$ cat src/rtl/div_arbiter.sv
// div_arbiter
//   Shares one iterative divider between two requesters. The requester ports
//   are arbitrated round-robin. Ops whose result is fixed by the operands
//   bypass the divider:
//     - divide by zero
//     - signed 0x80000000 / -1
//   All other ops are issued to the divider. At most one op is in flight at
//   any time.
//
// Ports
//   clk, rst                         clock, synchronous active-high reset
//   reqN_valid/op/vregid/a/b         requester N op
//                                      op[0]=unsigned, op[1]=remainder
//   reqN_ready                       requester N op accepted this cycle
//   flush                            discard all in-flight work
//   div_idle, div_out_en,            divider handshake and results
//     div_q, div_rem
//   div_in_en, div_a, div_b,         divider start pulse and operands
//     div_signed
//   writeback_en/vregid/val          result pulse, tag and value
//   busy                             an op is being issued or awaited
module div_arbiter (
    input  logic        clk,
    input  logic        rst,
    input  logic        req0_valid,
    input  logic [2:0]  req0_op,
    input  logic [4:0]  req0_vregid,
    input  logic [31:0] req0_a,
    input  logic [31:0] req0_b,
    output logic        req0_ready,
    input  logic        req1_valid,
    input  logic [2:0]  req1_op,
    input  logic [4:0]  req1_vregid,
    input  logic [31:0] req1_a,
    input  logic [31:0] req1_b,
    output logic        req1_ready,
    input  logic        flush,
    input  logic        div_idle,
    input  logic        div_out_en,
    input  logic [31:0] div_q,
    input  logic [31:0] div_rem,
    output logic        div_in_en,
    output logic [31:0] div_a,
    output logic [31:0] div_b,
    output logic        div_signed,
    output logic        writeback_en,
    output logic [4:0]  writeback_vregid,
    output logic [31:0] writeback_val,
    output logic        busy
);

    localparam logic [1:0] IDLE  = 2'd0;
    localparam logic [1:0] ISSUE = 2'd1;
    localparam logic [1:0] WAIT  = 2'd2;

    logic [1:0]  state;
    logic        last_grant;
    logic        drop;
    logic [1:0]  op_q;
    logic [4:0]  tag_q;

    logic        grant;
    logic        can_accept;
    logic        accept;
    logic [1:0]  sel_op;
    logic [4:0]  sel_tag;
    logic [31:0] sel_a;
    logic [31:0] sel_b;
    logic        b_zero;
    logic        special;
    logic [31:0] special_val;

    // op[2] carries no meaning for this block.
    logic        unused_op_bits;
    assign unused_op_bits = req0_op[2] ^ req1_op[2];

    // With both ports valid, the port that did not win last time gets the grant.
    always_comb begin
        grant = 1'b0;
        if (req0_valid && req1_valid) grant = ~last_grant;
        else if (req1_valid)          grant = 1'b1;
    end

    assign can_accept = !rst && (state == IDLE) && !flush && div_idle;
    assign req0_ready = can_accept && req0_valid && !grant;
    assign req1_ready = can_accept && req1_valid && grant;
    assign accept     = req0_ready || req1_ready;

    assign sel_op  = grant ? req1_op[1:0] : req0_op[1:0];
    assign sel_tag = grant ? req1_vregid  : req0_vregid;
    assign sel_a   = grant ? req1_a       : req0_a;
    assign sel_b   = grant ? req1_b       : req0_b;

    assign b_zero  = (sel_b == 32'd0);
    assign special = b_zero ||
                     (!sel_op[0] && sel_a == 32'h8000_0000 && sel_b == 32'hFFFF_FFFF);

    // Divide by zero: q = all ones, rem = a. Signed overflow: q = INT_MIN, rem = 0.
    always_comb begin
        special_val = 32'd0;
        if (sel_op[1]) special_val = b_zero ? sel_a : 32'd0;
        else           special_val = b_zero ? 32'hFFFF_FFFF : 32'h8000_0000;
    end

    assign div_in_en  = !rst && (state == ISSUE) && !flush;
    assign div_signed = !op_q[0];
    assign busy       = (state != IDLE);

    always_ff @(posedge clk) begin
        if (rst) begin
            state            <= IDLE;
            last_grant       <= 1'b1;
            drop             <= 1'b0;
            op_q             <= 2'd0;
            tag_q            <= 5'd0;
            div_a            <= 32'd0;
            div_b            <= 32'd0;
            writeback_en     <= 1'b0;
            writeback_vregid <= 5'd0;
            writeback_val    <= 32'd0;
        end else begin
            writeback_en <= 1'b0;
            case (state)
                IDLE: begin
                    if (accept) begin
                        last_grant <= grant;
                        if (special) begin
                            writeback_en     <= 1'b1;
                            writeback_vregid <= sel_tag;
                            writeback_val    <= special_val;
                        end else begin
                            op_q  <= sel_op;
                            tag_q <= sel_tag;
                            div_a <= sel_a;
                            div_b <= sel_b;
                            state <= ISSUE;
                        end
                    end
                end
                ISSUE: state <= WAIT;  // flush here just abandons the op
                WAIT: begin
                    if (flush) drop <= 1'b1;
                    if (div_out_en) begin
                        state <= IDLE;
                        drop  <= 1'b0;
                        if (!drop && !flush) begin
                            writeback_en     <= 1'b1;
                            writeback_vregid <= tag_q;
                            writeback_val    <= op_q[1] ? div_rem : div_q;
                        end
                    end
                end
                default: state <= IDLE;
            endcase
            if (state == ISSUE && flush) state <= IDLE;
        end
    end

endmodule

$ cat config.mk
export PLATFORM = ihp-sg13g2
export DESIGN_NAME = div_arbiter
export DESIGN_NICKNAME = d
export VERILOG_FILES = /design/src/rtl/div_arbiter.sv
export SDC_FILE = /design/constraint.sdc
export NUM_CORES = 1
export LEC_CHECK = 0
export BUFFER_PORTS_ARGS = -buffer_cell sg13g2_buf_2
export CORE_MARGIN = 20
export CORE_UTILIZATION = 50
export CTS_CLUSTER_DIAMETER = 120
export CTS_CLUSTER_SIZE = 7
export DETAILED_ROUTE_END_ITERATION = 7
export PLACE_DENSITY = 0.81
export SLEW_MARGIN = 20
export SYNTH_ARGS = -nofsm -noshare
export SYNTH_HDL_FRONTEND = slang
export SYNTH_SLANG_ARGS = --single-unit
$ cat constraint.sdc
create_clock -name clk -period 3.5 [get_ports clk]
set_clock_uncertainty 0.15 [all_clocks]
set_input_delay 0.7 -clock clk [delete_from_list [all_inputs] [get_ports clk]]
set_output_delay 0.7 -clock clk [all_outputs]
set_load 0.02 [all_outputs]
# After elaboration in Yosys (flattened, before gate mapping)
# Cells that the tools add are included.
dict set report totals {
  output_inout_bits 107
  reg_bits 113
  inputBits 215
}
dict set report op_classes {
  n_eq_ne 9
  bitwise 2
  n_reduce_logical 33
  n_mux 31
}
# cell count
set op_table {}
lappend op_table {{$mux 32} 9}
lappend op_table {{$eq 32x32->1 const B} 2}
lappend op_table {{$pmux 32 s2} 1}
lappend op_table {{$logic_not 32->1} 1}
lappend op_table {{$mux 31} 1}
lappend op_table {{$mux 5} 5}
lappend op_table {{$logic_and 1x1->1} 14}
lappend op_table {{$ne 2x2->1 const B} 5}
lappend op_table {{$pmux 5 s2} 1}
lappend op_table {{$mux 1} 8}
lappend op_table {{$mux 2} 4}
lappend op_table {{$logic_not 1->1} 6}
lappend op_table {{$pmux 2 s3} 1}
lappend op_table {{$reduce_and 3->1} 2}
lappend op_table {{$reduce_bool 2->1} 3}
lappend op_table {{$reduce_and 5->1} 1}
lappend op_table {{$reduce_and 2->1} 2}
lappend op_table {{$eq 2x1->1 const B} 1}
lappend op_table {{$eq 2x2->1 const B} 1}
lappend op_table {{$logic_not 2->1} 1}
lappend op_table {{$logic_or 1x1->1} 2}
lappend op_table {{$not 1->1} 2}
lappend op_table {{$pmux 1 s2} 1}
lappend op_table {{$reduce_or 2->1} 1}

# Depth between registers and ports, before layout
# Gate-level depths: netlist (run 1).
dict set report depth {
  depth_word 10
  depth_mapped 12
}

# Least setup slack after synthesis (run 1)
# No wires, ideal clock.
dict set report synth_timing {
  path_type {input to output}
  from {input req1_valid}
  to {output req1_ready}
  required_ns 2.650
  cell_stages 6
  arrival_ns 1.484
  slack_ns 1.166
  cell_sequence {inv_1 > a21oi_2 > buf_4 > buf_4 > buf_1 > and2_1}
}
dict set report synth_via {
  elab_chain_cells 3
  elab_cells_between_ends 5
  cone_classes {2 x mux; 3 x reduce/logical}
}
# element line_no
set synth_lines {}
lappend synth_lines {{from (decl)} 31} ;# input logic req1_valid,
lappend synth_lines {{$mux 1 or $logic_and 1x1->1 (tied branches)} {81, 80}}
lappend synth_lines {{$mux 1} 80} ;# if (req0_valid && req1_valid) grant = ~last_grant;
lappend synth_lines {{$logic_and 1x1->1 *} 86} ;# assign req1_ready = can_accept && req1_valid && grant;
lappend synth_lines {{to (decl)} 36} ;# output logic req1_ready,
# Every way passes the cells marked *; elsewhere a longest branch is shown, timed or not.

# Worst setup path after layout (run 1)
dict set report layout_timing {
  from {input req1_valid}
  to {register writeback_vregid[1]}
}
dict set report layout_via {
  elab_chain_cells 9
  elab_cells_between_ends 25
  cone_classes {4 x eq/ne; 9 x mux; 12 x reduce/logical}
}
# element line_no
set layout_lines {}
lappend layout_lines {{$mux 1 or $logic_and 1x1->1 (tied branches)} {81, 80}}
lappend layout_lines {{$mux 1} 80}
lappend layout_lines {{$mux 32 or $mux 2 (tied branches)} {91, 89}}
lappend layout_lines {{$eq 32x32->1 or $logic_not 1->1 (tied branches)} 96} ;# (!sel_op[0] && sel_a == 32'h8000_0000 && sel_b == 32'hFFFF_FFFF);
lappend layout_lines {{$logic_and 1x1->1 (2 in series)} 96}
lappend layout_lines {{$logic_or 1x1->1} 95} ;# assign special = b_zero ||
lappend layout_lines {{$ne 2x2->1 (no line)} n/a}
lappend layout_lines {{$reduce_and 5->1 (no line)} n/a}
lappend layout_lines {{to (signal assigned)} 129} ;# writeback_vregid <= sel_tag;
lappend layout_lines {{to (signal assigned)} 148} ;# writeback_vregid <= tag_q;
lappend layout_lines {{to (decl)} 47} ;# output logic [4:0] writeback_vregid,
# Several ways; a longest one is shown, not always the timed one. The select of a mux whose other input is x is not followed.
# A chain may end at the register's enable or synchronous reset.

==> results of run 1 <==
==> kinds of logic after synthesis <==
family / share of synthesized area, %
and+or+nand+nor: 26.6
AOI/OAI and AO/OA: 8.39
muxes: 15.0
DFF: 42.5
other: 0.0557
buffers and inverters: 7.43
==> routing by layer <==
metal	up-vias	track usage [%]
Metal1	3726	-
Metal3	277	20.6
Metal2	3453	32.1
Metal5	-	0
Metal4	0	0.496
==> stage by stage <==
step,cells,utilization [%],hold slack (ps)
3_5_place_dp,1221,64.2,137
3_3_place_gp,1221,64.2,120
2_1_floorplan,876,-,112
6_report,1285,70.4,148
5_1_grt,1285,70.4,164
4_1_cts,1285,70.4,145
==> how the worst min path moves through the flow <==
stage / from / endpoint / slack [ps] / cells after the start
final: div_b[26] / div_b[26] / 150 / 2
after global routing: drop / drop / 160 / 2
after CTS: drop / drop / 140 / 2
after detailed placement: drop / drop / 140 / 2
after global placement: drop / drop / 120 / 2
after floorplan: drop / drop / 110 / 2
==> cell type report <==
class	count	area [um2]	area share, %
Clock inverter	15	81.6	0.453
Clock buffer	49	1500	8.34
Tie cell	113	820	4.55
Sequential cell	113	5540	30.7
Inverter	5	27.2	0.151
Timing Repair Buffer	408	3540	19.6
Multi-Input combinational cell	582	6520	36.2
==> layout by cell type (no fill, tap or decap), types with 23 or more instances in the layout <==
cell type and n:
sg13g2_buf_2 319, sg13g2_mux2_1 108, sg13g2_nor4_1 23, sg13g2_tiehi 113, sg13g2_buf_1 89, sg13g2_buf_8 33, sg13g2_nor2b_1 62, sg13g2_nand2_1 59
sg13g2_nor2_1 38, sg13g2_nand2b_1 89, sg13g2_a221oi_1 36, sg13g2_dfrbpq_1 113, sg13g2_nor3_1 60, sg13g2_a21oi_1 51
==> flip-flops by register name (all words and copies together), names as in the netlist <==
name and flops:
div_a 32, div_b 32, drop 1, last_grant 1, op_q 2, state 2, tag_q 5, writeback_en 1
writeback_val 32, writeback_vregid 5
==> power by group <==
group	switching [W]	total (W)	internal, W
Clock	0.000557	0.00192	0.00137
Combinational	0.000202	0.000392	0.000190
Sequential	0.0000114	0.00180	0.00179
==> worst min-delay path: cells and delay by family, from the launching register on <==
| family | cells | cell delay (ps) |
|---|---|---|
| flip-flops | 1 | 170 |
| AND/OR/NAND/NOR | 1 | 40 |
| AO/OA/AOI/OAI | 1 | 50 |
==> cell usage after synthesis <==
library cell	number
sg13g2_nor4_1	23
sg13g2_mux2_1	108
sg13g2_nand2_1	59
sg13g2_nand4_1	22
sg13g2_a221oi_1	36
sg13g2_inv_1	5
sg13g2_buf_4	13
sg13g2_and2_1	2
sg13g2_or2_1	4
sg13g2_nor4_2	3
sg13g2_nand2b_1	89
sg13g2_and3_1	3
sg13g2_or4_1	2
sg13g2_nor2b_1	62
sg13g2_nand3_1	1
sg13g2_buf_2	8
sg13g2_nor3_2	7
sg13g2_buf_8	9
sg13g2_a21oi_2	6
sg13g2_or3_1	3
sg13g2_buf_16	6
sg13g2_a21oi_1	51
sg13g2_dfrbpq_1	113
sg13g2_nor2b_2	1
sg13g2_buf_1	27
sg13g2_tiehi	1
sg13g2_a22oi_1	2
sg13g2_nor3_1	60
sg13g2_nor2_1	38
==> results.py, run 1 <==
metrics = {
    "floorplanning": {
        "vertical_die_dimension_um": 201,
        "fp-row-count": 42,
        "fp.dieArea_um2": 40600,
        "taps": 0,
        "start_util_pct": 50.9,
        "floorplan.core_area_um2": 25600,
        "ioPinCount": 322,
        "die_width_um": 201,
    },
    "finish": {
        "layout.cell_area.non_filler_um2": 18000,
        "num-fill-cells": 1234,
        "syn2layout_area_growth_pct": 38.3,
        "antenna_cells": 0,
        "post_route_cells_drive_above_1_share_pct": 30.0,
        "num-nets-final": 1487,
    },
    "grt": {
        "first_pass_grt_wire_length_mm": 57.5,
        "pin_count_of_the_biggest_net_entering_global_routing": 17,
        "grt_overflow_total": 0,
        "grt_pass1_vias": 7689,
        "antenna_found_initial": 0,
        "global_route.usage.total_pct": 13.0,
    },
    "placement": {
        "placement.setup.worst_slack_ps": 702,
        "gp_congestion": 0.597,
        "dpl_cell_area_um2": 16400,
        "io_buffers": 319,
        "post-dp-hpwl_mm": 34.1,
    },
    "logic_synthesis": {
        "ys_ff_latch": 113,
        "synth_cell_type_count": 29,
        "synth.yosys.warnings": 1,
        "average_size_of_a_mapped_cell_um2": 17.1,
        "syn-instance-count": 764,
        "synth_largest_area_cell": "sg13g2_dfrbpq_1",
        "netlist_area_um2": 13000,
        "synth.yosys.seq_area_share_pct": 42.5,
        "post-synth-top-area-fraction_pct": 42.5,
        "post_synth_main_area_contributors": "sg13g2_dfrbpq_1 42%, sg13g2_mux2_1 15%, sg13g2_nand2b_1 6.2%",
    },
    "worst_setup_path": {
        "cp.arrival_ps": 2600,
        "critical_path_cell_count": 12,
        "cp-startpoint": "req1_valid",
        "path_cells": "buf_2, inv_1, a21oi_2, buf_1, nand4_1, a221oi_1, a221oi_1, buf_1, buf_1, buf_1, nand2b_1, a21oi_2",
        "crit_path_end": "writeback_vregid[1]",
        "timing.setup.critical_path_class": "in2reg",
        "timing.critical_path.fanout_max": 8,
        "regToRegStartpoint": "last_grant",
        "critical_path.slowest_cell": "sg13g2_a221oi_1",
        "max_stage_delay_ps": 550,
        "critical_path_end_type": "flip-flop",
        "worst_path_most_repeated_cell": "sg13g2_buf_1",
        "r2r_end": "writeback_vregid[1]",
        "r2r_cells": 10,
        "timing.critical_path.from_type": "primary input",
        "cpLargestDelayFamily": "buffers and inverters",
        "flop2flop_setup_slack_ps": 1210,
        "crit_required_ps": 3590,
        "cp_num_buf_inv": 6,
    },
    "pwr": {
        "total_power_w": 0.00412,
        "worst_ir_drop_vdd_uv": 5090,
        "static-leakage-power_nw": 599,
        "power.density_cell_area_nw_per_um2": 228,
    },
    "timing": {
        "tightestPinTransition_ps": 648,
        "grt_setup_unrepaired": "false",
        "min_period_ps": 2510,
        "finalSetupViolCount": 0,
        "fmax_mhz": 399,
        "finalCritPeriodShare_pct": 71.6,
        "hold_viol_final": 0,
        "slew_headroom_pct": 74.2,
        "maxSlewViolCount": 0,
        "finalWorstSetupSlack_ps": 993,
        "fanout_violations": 1,
        "setup-tns-final_ps": 0,
    },
    "clock_tree": {
        "cts_root_buffer": "sg13g2_buf_8",
        "cts_inserted_buffers": 49,
        "post_cts_hold_buffer_count": 0,
        "cts_num_sinks": 113,
        "cts.repair.resized": 0,
        "clk_transition_reported_paths_ps": 20,
        "post_cts.repair.setup_buffers": 0,
        "ctsHtreeMaxLevel": 5,
        "worst_skew_pair.late_latency_ps": 370,
        "cts_tree": "done",
        "clock_path_buffers": 3,
    },
    "outcome": {
        "failed_checks": "fanout limit",
        "status": "complete, but fails checks",
    },
    "drt": {
        "route.antenna.remaining_nets": 0,
        "finalWirelength_mm": 40.6,
        "metal2Wirelength_mm": 20.8,
        "top_signal_layer_used": "Metal4",
        "detail_route.wl_per_cell_um": 31.6,
        "drc": 0,
        "drt_pass1_iterations": 5,
        "vias": 7456,
        "routed-wl-metal3_mm": 17.8,
        "vias_per_cell": 5.80,
        "detail_route.iter0.violations": 535,
        "detailroute.wirelength.metal4_mm": 1.97,
    },
    "min_path": {
        "worstHoldPathType": "reg2reg",
    },
    "run": {
        "drv.max_cap_violation_count": 0,
    },
}
No activity file was read; power rests on OpenSTA's default activity.
==> run 2: changes to the inputs <==
--- a/config.mk
+++ b/config.mk
@@ -5,13 +5,14 @@
 export SDC_FILE = /design/constraint.sdc
 export NUM_CORES = 1
 export LEC_CHECK = 0
+export ABC_AREA = 1
 export BUFFER_PORTS_ARGS = -buffer_cell sg13g2_buf_2
 export CORE_MARGIN = 20
-export CORE_UTILIZATION = 50
+export CORE_UTILIZATION = 47
 export CTS_CLUSTER_DIAMETER = 120
 export CTS_CLUSTER_SIZE = 7
 export DETAILED_ROUTE_END_ITERATION = 7
-export PLACE_DENSITY = 0.81
+export PLACE_DENSITY = 0.79
 export SLEW_MARGIN = 20
 export SYNTH_ARGS = -nofsm -noshare
 export SYNTH_HDL_FRONTEND = slang
==> constraint.sdc (replaced) <==
create_clock -name clk -period 2.11 [get_ports clk]
set_clock_uncertainty 0.15 [all_clocks]
set_input_delay 0.422 -clock clk [delete_from_list [all_inputs] [get_ports clk]]
set_output_delay 0.422 -clock clk [all_outputs]
set_load 0.02 [all_outputs]
==> results.py, run 2 <==
metrics = {
    "outcome": {
        "status": "complete, but fails checks",
        "failed_checks": "fanout limit",
    },
    "timing": {
        "fanout_violations": 1,
        "min_period_ps": 2080,
        "finalCritPeriodShare_pct": 98.5,
        "maxSlewViolCount": 0,
        "hold_viol_final": 0,
        "finalSetupViolCount": 0,
        "finalWorstSetupSlack_ps": 31.7,
        "grt_setup_unrepaired": "true",
        "fmax_mhz": 481,
        "slew_headroom_pct": 88.4,
        "tightestPinTransition_ps": 290,
        "setup-tns-final_ps": 0,
    },
    "floorplanning": {
        "floorplan.core_area_um2": 28500,
        "die_width_um": 212,
        "start_util_pct": 48.5,
        "fp.dieArea_um2": 44800,
        "ioPinCount": 322,
        "vertical_die_dimension_um": 212,
        "taps": 0,
        "fp-row-count": 44,
    },
    "logic_synthesis": {
        "synth.yosys.warnings": 1,
        "syn-instance-count": 1062,
        "netlist_area_um2": 13800,
        "synth_cell_type_count": 26,
        "synth_largest_area_cell": "sg13g2_dfrbpq_1",
        "netlist_top_cells_count": "192 x sg13g2_nor2_1, 189 x sg13g2_nand2_1, 113 x sg13g2_dfrbpq_1",
        "ys_ff_latch": 113,
        "average_size_of_a_mapped_cell_um2": 13.0,
        "post_synth_main_area_contributors": "sg13g2_dfrbpq_1 40%, sg13g2_nor2_1 10%, sg13g2_nand2_1 9.9%",
        "yosys.cell_count.top_type": "sg13g2_nor2_1",
        "postSynth.topFlopCell": "sg13g2_dfrbpq_1",
        "synth.yosys.seq_area_share_pct": 40.0,
        "post-synth-top-area-fraction_pct": 40.0,
    },
    "finish": {
        "layout.cell_area.non_filler_um2": 21400,
        "area_taken_by_flip_flops_and_latches_um2": 5540,
        "multi_input_area_um2": 7350,
        "syn2layout_area_growth_pct": 55.0,
        "num-fill-cells": 1292,
        "top_regs": "div_a: 32 flops, div_b: 32 flops, writeback_val: 32 flops",
        "layout.cells.most_common_list": "356 x sg13g2_buf_2, 169 x sg13g2_buf_1, 151 x sg13g2_nand2_1",
        "mostFrequentLayoutCell": "sg13g2_buf_2",
        "antenna_cells": 0,
        "num-nets-final": 1936,
        "post_route_cells_drive_above_1_share_pct": 34.2,
    },
    "worst_setup_path": {
        "flop2flop_setup_slack_ps": 30,
        "timing.critical_path.fanout_max": 8,
        "critical_path_end_type": "flip-flop",
        "r2r_end": "div_b[31]",
        "crit_path_end": "div_b[31]",
        "timing.setup.critical_path_class": "reg2reg",
        "timing.critical_path.from_type": "flip-flop",
        "r2r_cells": 23,
        "regToRegStartpoint": "last_grant",
        "cp-startpoint": "last_grant",
        "cp.arrival_ps": 2160,
        "crit_required_ps": 2200,
    },
    "drt": {
        "finalWirelength_mm": 43.6,
        "detailroute.wirelength.metal4_mm": 1.28,
        "routed-wl-metal3_mm": 19.5,
        "route.antenna.remaining_nets": 0,
        "vias": 8974,
        "vias_per_cell": 5.18,
        "drt_pass1_iterations": 4,
        "detail_route.iter0.violations": 413,
        "detail_route.wl_per_cell_um": 25.2,
        "metal2Wirelength_mm": 22.8,
        "drc": 0,
    },
    "pwr": {
        "static-leakage-power_nw": 626,
        "worst_ir_drop_vdd_uv": 5730,
        "power.density_cell_area_nw_per_um2": 328,
    },
    "min_path": {
        "hold_depth": 2,
        "worstHoldPathType": "in2reg",
    },
    "placement": {
        "io_buffers": 319,
        "gp_congestion": 0.639,
        "dpl_cell_area_um2": 18600,
        "post-dp-hpwl_mm": 35.0,
        "placement.setup.worst_slack_ps": -377,
    },
    "grt": {
        "antenna_found_initial": 0,
        "global_route.usage.total_pct": 12.3,
        "pin_count_of_the_biggest_net_entering_global_routing": 17,
        "grt_overflow_total": 0,
        "grt_pass1_vias": 8816,
        "first_pass_grt_wire_length_mm": 62.1,
    },
    "clock_tree": {
        "clk_transition_reported_paths_ps": 20,
        "cts_inserted_buffers": 49,
        "clock_path_buffers": 3,
        "cts_root_buffer": "sg13g2_buf_8",
        "post_cts_hold_buffer_count": 0,
        "cts_num_sinks": 113,
        "worst_skew_pair.late_latency_ps": 370,
        "ctsHtreeMaxLevel": 5,
        "cts_tree": "done",
    },
    "run": {
        "drv.max_cap_violation_count": 0,
    },
}
run 2: changes by cell type after synthesis, sizes merged, moves of 20 or more:
cell / delta
a221oi: -36
nor2: +166
mux2: -77
nand2: +135
nand4: -20
o21ai: +63
nand3: +61
nor4: -21
nand2b: -52
inv: +77
run 2: logic make-up (layout without fill, tap and decap cells):
| logic type | Yosys count | in the layout | synth area share (%) |
|---|---|---|---|
| and+or+nand+nor | 622 | 622 | 36.5 |
| muxes | 31 | 31 | 4.07 |
| DFF | 113 | 113 | 40.0 |
| buffers and inverters | 163 | 723 | 10.7 |
| other | 1 | 113 | 0.0525 |
| AOI/OAI and AO/OA | 132 | 132 | 8.65 |
run 2: layout make-up:
class                      count  share of cell area [%]
sequential                   113                    25.8
clock buffer                  49                    7.02
clock inverter                15                   0.381
inverter                      82                    2.14
timing repair buffer         577                    26.5
multi-input combinational    785                    34.3
tie                          113                    3.82
run 2: critical path, stage by stage (launching register included):
cell and delay, ps:
sg13g2_dfrbpq_2 180, sg13g2_nand2_2 50, sg13g2_nand2_2 110, sg13g2_buf_8 130, sg13g2_buf_2 90, sg13g2_nand2b_1 50
sg13g2_nand2_2 80, sg13g2_buf_1 90, sg13g2_buf_1 70, sg13g2_buf_1 70, sg13g2_buf_1 70, sg13g2_buf_1 60
sg13g2_buf_1 70, sg13g2_buf_1 70, sg13g2_buf_1 70, sg13g2_buf_1 60, sg13g2_buf_1 60, sg13g2_buf_1 70
sg13g2_buf_1 70, sg13g2_buf_1 70, sg13g2_buf_1 60, sg13g2_nor2_1 60, sg13g2_a21oi_1 40, sg13g2_nor2_1 60
run 2: metrics by stage:
| step | total power [W] | hold slack, ps | std cells | util, % |
|---|---|---|---|---|
| final | 0.00704 | 111 | 1734 | 75.2 |
| after global routing | 0.00726 | 85.5 | 1734 | 75.2 |
| after CTS | 0.00694 | 93.9 | 1703 | 71.1 |
| after detailed placement | 0.00375 | 132 | 1625 | 65.1 |
| after global placement | 0.00373 | 125 | 1624 | 65.1 |
| after floorplan | 0.00340 | 115 | 1174 | - |
run 2: worst min-delay path by stage:
stage	slack, ps	endpoint	startpoint
6_report	110	div_a[27]	rst
5_1_grt	90	op_q[1]	rst
4_1_cts	90	div_a[27]	rst
3_5_place_dp	130	drop	drop
3_3_place_gp	120	drop	drop
2_1_floorplan	120	drop	drop
run 2: repair_timing:
action | 4_1_cts | 5_1_grt
endpoints found under the setup margin | 31 | 109
setup buffers | 14 | 35
gates cloned | 0 | 0
pin swaps | 5 | 38
gates resized for setup | 6 | 172
run 2: metal layers:
layer	vias up	GRT usage [%]	part of all wire [%]
Metal4	0	0.0594	2.9
Metal3	221	20.3	45
Metal1	4698	-	-
Metal5	-	0	0
Metal2	4055	29.9	52
run 2: power by group:
group	switching, W	internal, W
registers	0.0000225	0.00297
logic	0.000447	0.000412
clock network	0.000921	0.00226
==> run 3: changes to the inputs <==
--- a/config.mk
+++ b/config.mk
@@ -7,7 +7,7 @@
 export LEC_CHECK = 0
 export ABC_AREA = 1
 export BUFFER_PORTS_ARGS = -buffer_cell sg13g2_buf_2
-export CORE_MARGIN = 20
+export CORE_MARGIN = 22
 export CORE_UTILIZATION = 47
 export CTS_CLUSTER_DIAMETER = 120
 export CTS_CLUSTER_SIZE = 7
==> results.py, run 3 (synthesized netlist as in run 2, its figures left out) <==
metrics = {
    "outcome": {
        "status": "complete, but fails checks",
        "failed_checks": "fanout limit, setup timing",
    },
    "worst_setup_path": {
        "cpLargestDelayFamily": "simple AND/OR/NAND/NOR gates",
        "timing.critical_path.fanout_max": 7,
        "flop2flop_setup_slack_ps": -40,
        "cp-startpoint": "last_grant",
        "regToRegStartpoint": "last_grant",
        "crit_required_ps": 2200,
        "worst_path_most_repeated_cell": "sg13g2_nand2_2",
        "timing.setup.critical_path_class": "reg2reg",
        "critical_path.slowest_cell": "sg13g2_o21ai_1",
        "path_cells": "nand2_2, nand2_2, buf_8, buf_8, o21ai_1, nand2_1, nor2_2, nand2_2, nor2_2, nor2b_2, nand2_2, nand3_1, buf_4, buf_8, buf_1, buf_1, nor2_1, a21oi_1, nor2_1",
        "timing.critical_path.from_type": "flip-flop",
        "max_stage_delay_ps": 230,
        "cp.arrival_ps": 2240,
        "critical_path_end_type": "flip-flop",
        "cp_num_buf_inv": 6,
    },
    "drt": {
        "top_signal_layer_used": "Metal4",
        "finalWirelength_mm": 44.0,
        "route.antenna.remaining_nets": 0,
        "vias_per_cell": 5.24,
        "detailroute.wirelength.metal4_mm": 2.28,
        "metal2Wirelength_mm": 23.0,
        "detail_route.iter0.violations": 502,
        "drc": 0,
        "vias": 8962,
        "detail_route.wl_per_cell_um": 25.7,
        "drt_pass1_iterations": 5,
        "routed-wl-metal3_mm": 18.7,
    },
    "finish": {
        "layout.cell_area.non_filler_um2": 21600,
        "top_regs": "div_a: 32 flops, div_b: 32 flops, writeback_val: 32 flops",
        "post_route_cells_drive_above_1_share_pct": 35.6,
        "area_taken_by_flip_flops_and_latches_um2": 5540,
        "multi_input_area_um2": 7500,
        "antenna_cells": 0,
        "syn2layout_area_growth_pct": 56.1,
        "final_core_utilization_pct": 74.1,
        "num-fill-cells": 1305,
        "layout.cells.most_common_list": "336 x sg13g2_buf_2, 163 x sg13g2_nand2_1, 158 x sg13g2_buf_1",
        "num-nets-final": 1911,
        "mostFrequentLayoutCell": "sg13g2_buf_2",
    },
    "timing": {
        "finalWorstSetupSlack_ps": -38.2,
        "maxSlewViolCount": 0,
        "tightestPinTransition_ps": 254,
        "slew_headroom_pct": 89.9,
        "min_period_ps": 2150,
        "grt_setup_unrepaired": "true",
        "finalSetupViolCount": 7,
        "fmax_mhz": 465,
        "hold_viol_final": 0,
        "fanout_violations": 1,
        "finalCritPeriodShare_pct": 102,
    },
    "clock_tree": {
        "clk_transition_reported_paths_ps": 30,
        "cts_num_sinks": 113,
        "clock_path_buffers": 3,
        "cts_inserted_buffers": 49,
        "post_cts_hold_buffer_count": 0,
        "cts_tree": "done",
        "ctsHtreeMaxLevel": 5,
        "cts_root_buffer": "sg13g2_buf_8",
        "worst_skew_pair.late_latency_ps": 370,
    },
    "grt": {
        "global_route.usage.total_pct": 11.6,
        "grt_pass1_vias": 8594,
        "pin_count_of_the_biggest_net_entering_global_routing": 17,
        "antenna_found_initial": 0,
        "first_pass_grt_wire_length_mm": 59.8,
        "grt_overflow_total": 0,
    },
    "placement": {
        "gp_congestion": 0.623,
        "io_buffers": 319,
        "dpl_cell_area_um2": 18400,
        "post-dp-hpwl_mm": 34.8,
    },
    "pwr": {
        "p_comb_share_pct": 11.9,
        "power.sequential.fraction_pct": 42.9,
        "total_power_w": 0.00699,
        "p_switching_w": 0.00135,
        "worst_ir_drop_vdd_uv": 8920,
        "switching_share_pct": 19.4,
        "p_int_w": 0.00563,
        "static-leakage-power_nw": 667,
        "clock_power_share_pct": 45.2,
        "power.density_cell_area_nw_per_um2": 323,
    },
    "floorplanning": {
        "vertical_die_dimension_um": 216,
        "fp-row-count": 45,
        "taps": 0,
        "die_width_um": 216,
        "floorplan.core_area_um2": 29100,
        "start_util_pct": 47.5,
        "fp.dieArea_um2": 46500,
        "ioPinCount": 322,
    },
    "run": {
        "drv.max_cap_violation_count": 0,
    },
    "min_path": {
        "worstHoldPathType": "in2reg",
        "timing.hold.worst.start": "div_out_en",
    },
}
-- run 3: worst paths after layout --
kind | depth (start not counted) | endpoint
max reg2reg | 19 | tag_q[4]
min | 4 | state[1]
max | 19 | tag_q[4]
min reg2reg | 2 | drop
-- run 3: layout make-up --
type,count,area share (%)
Multi-Input combinational cell,785,34.7
Tie cell,113,3.80
Sequential cell,113,25.6
Clock buffer,49,6.96
Timing Repair Buffer,552,26.4
Clock inverter,15,0.378
Inverter,82,2.09
-- run 3: per-layer routing --
layer | vias up | global-route usage (%)
Metal2 | 3995 | 28.6
Metal1 | 4662 | -
Metal3 | 305 | 18.4
Metal5 | - | 0
Metal4 | 0 | 0.448
-- run 3: through the flow --
step | setup TNS (ps) | worst slack [ps] | hold slack [ps] | instances
after floorplan | 0 | 100 | 115 | 1174
after global placement | -28300 | -332 | 123 | 1623
after detailed placement | -32470 | -352 | 129 | 1623
after CTS | -21.3 | -8.63 | 85.2 | 1687
after global routing | -5900 | -148 | 99.9 | 1709
final | -58.6 | -38.2 | 116 | 1709
-- run 3: what timing repair did --
action,in CTS,in global routing
setup buffers,0,24
pin swaps,0,37
gates resized for setup,9,215
setup endpoints to repair,74,108
-- run 3: power groups by stage --
stage                     clock (W)  sequential, W  combinational (W)
after floorplan                   0        0.00304           0.000361
after detailed placement          0        0.00301           0.000720
after CTS                   0.00317        0.00299           0.000726
after global placement            0        0.00301           0.000707
after global routing        0.00329        0.00300           0.000906
final                       0.00316        0.00300           0.000834
-- run 3: worst reg2reg max path: stages (launching register included) --
cell and delay [ps]:
sg13g2_dfrbpq_2 190, sg13g2_nand2_2 40, sg13g2_nand2_2 90, sg13g2_buf_8 110, sg13g2_buf_8 80, sg13g2_o21ai_1 230, sg13g2_nand2_1 160, sg13g2_nor2_2 90
sg13g2_nand2_2 50, sg13g2_nor2_2 40, sg13g2_nor2b_2 110, sg13g2_nand2_2 60, sg13g2_nand3_1 80, sg13g2_buf_4 140, sg13g2_buf_8 100, sg13g2_buf_1 80
sg13g2_buf_1 70, sg13g2_nor2_1 30, sg13g2_a21oi_1 80, sg13g2_nor2_1 40
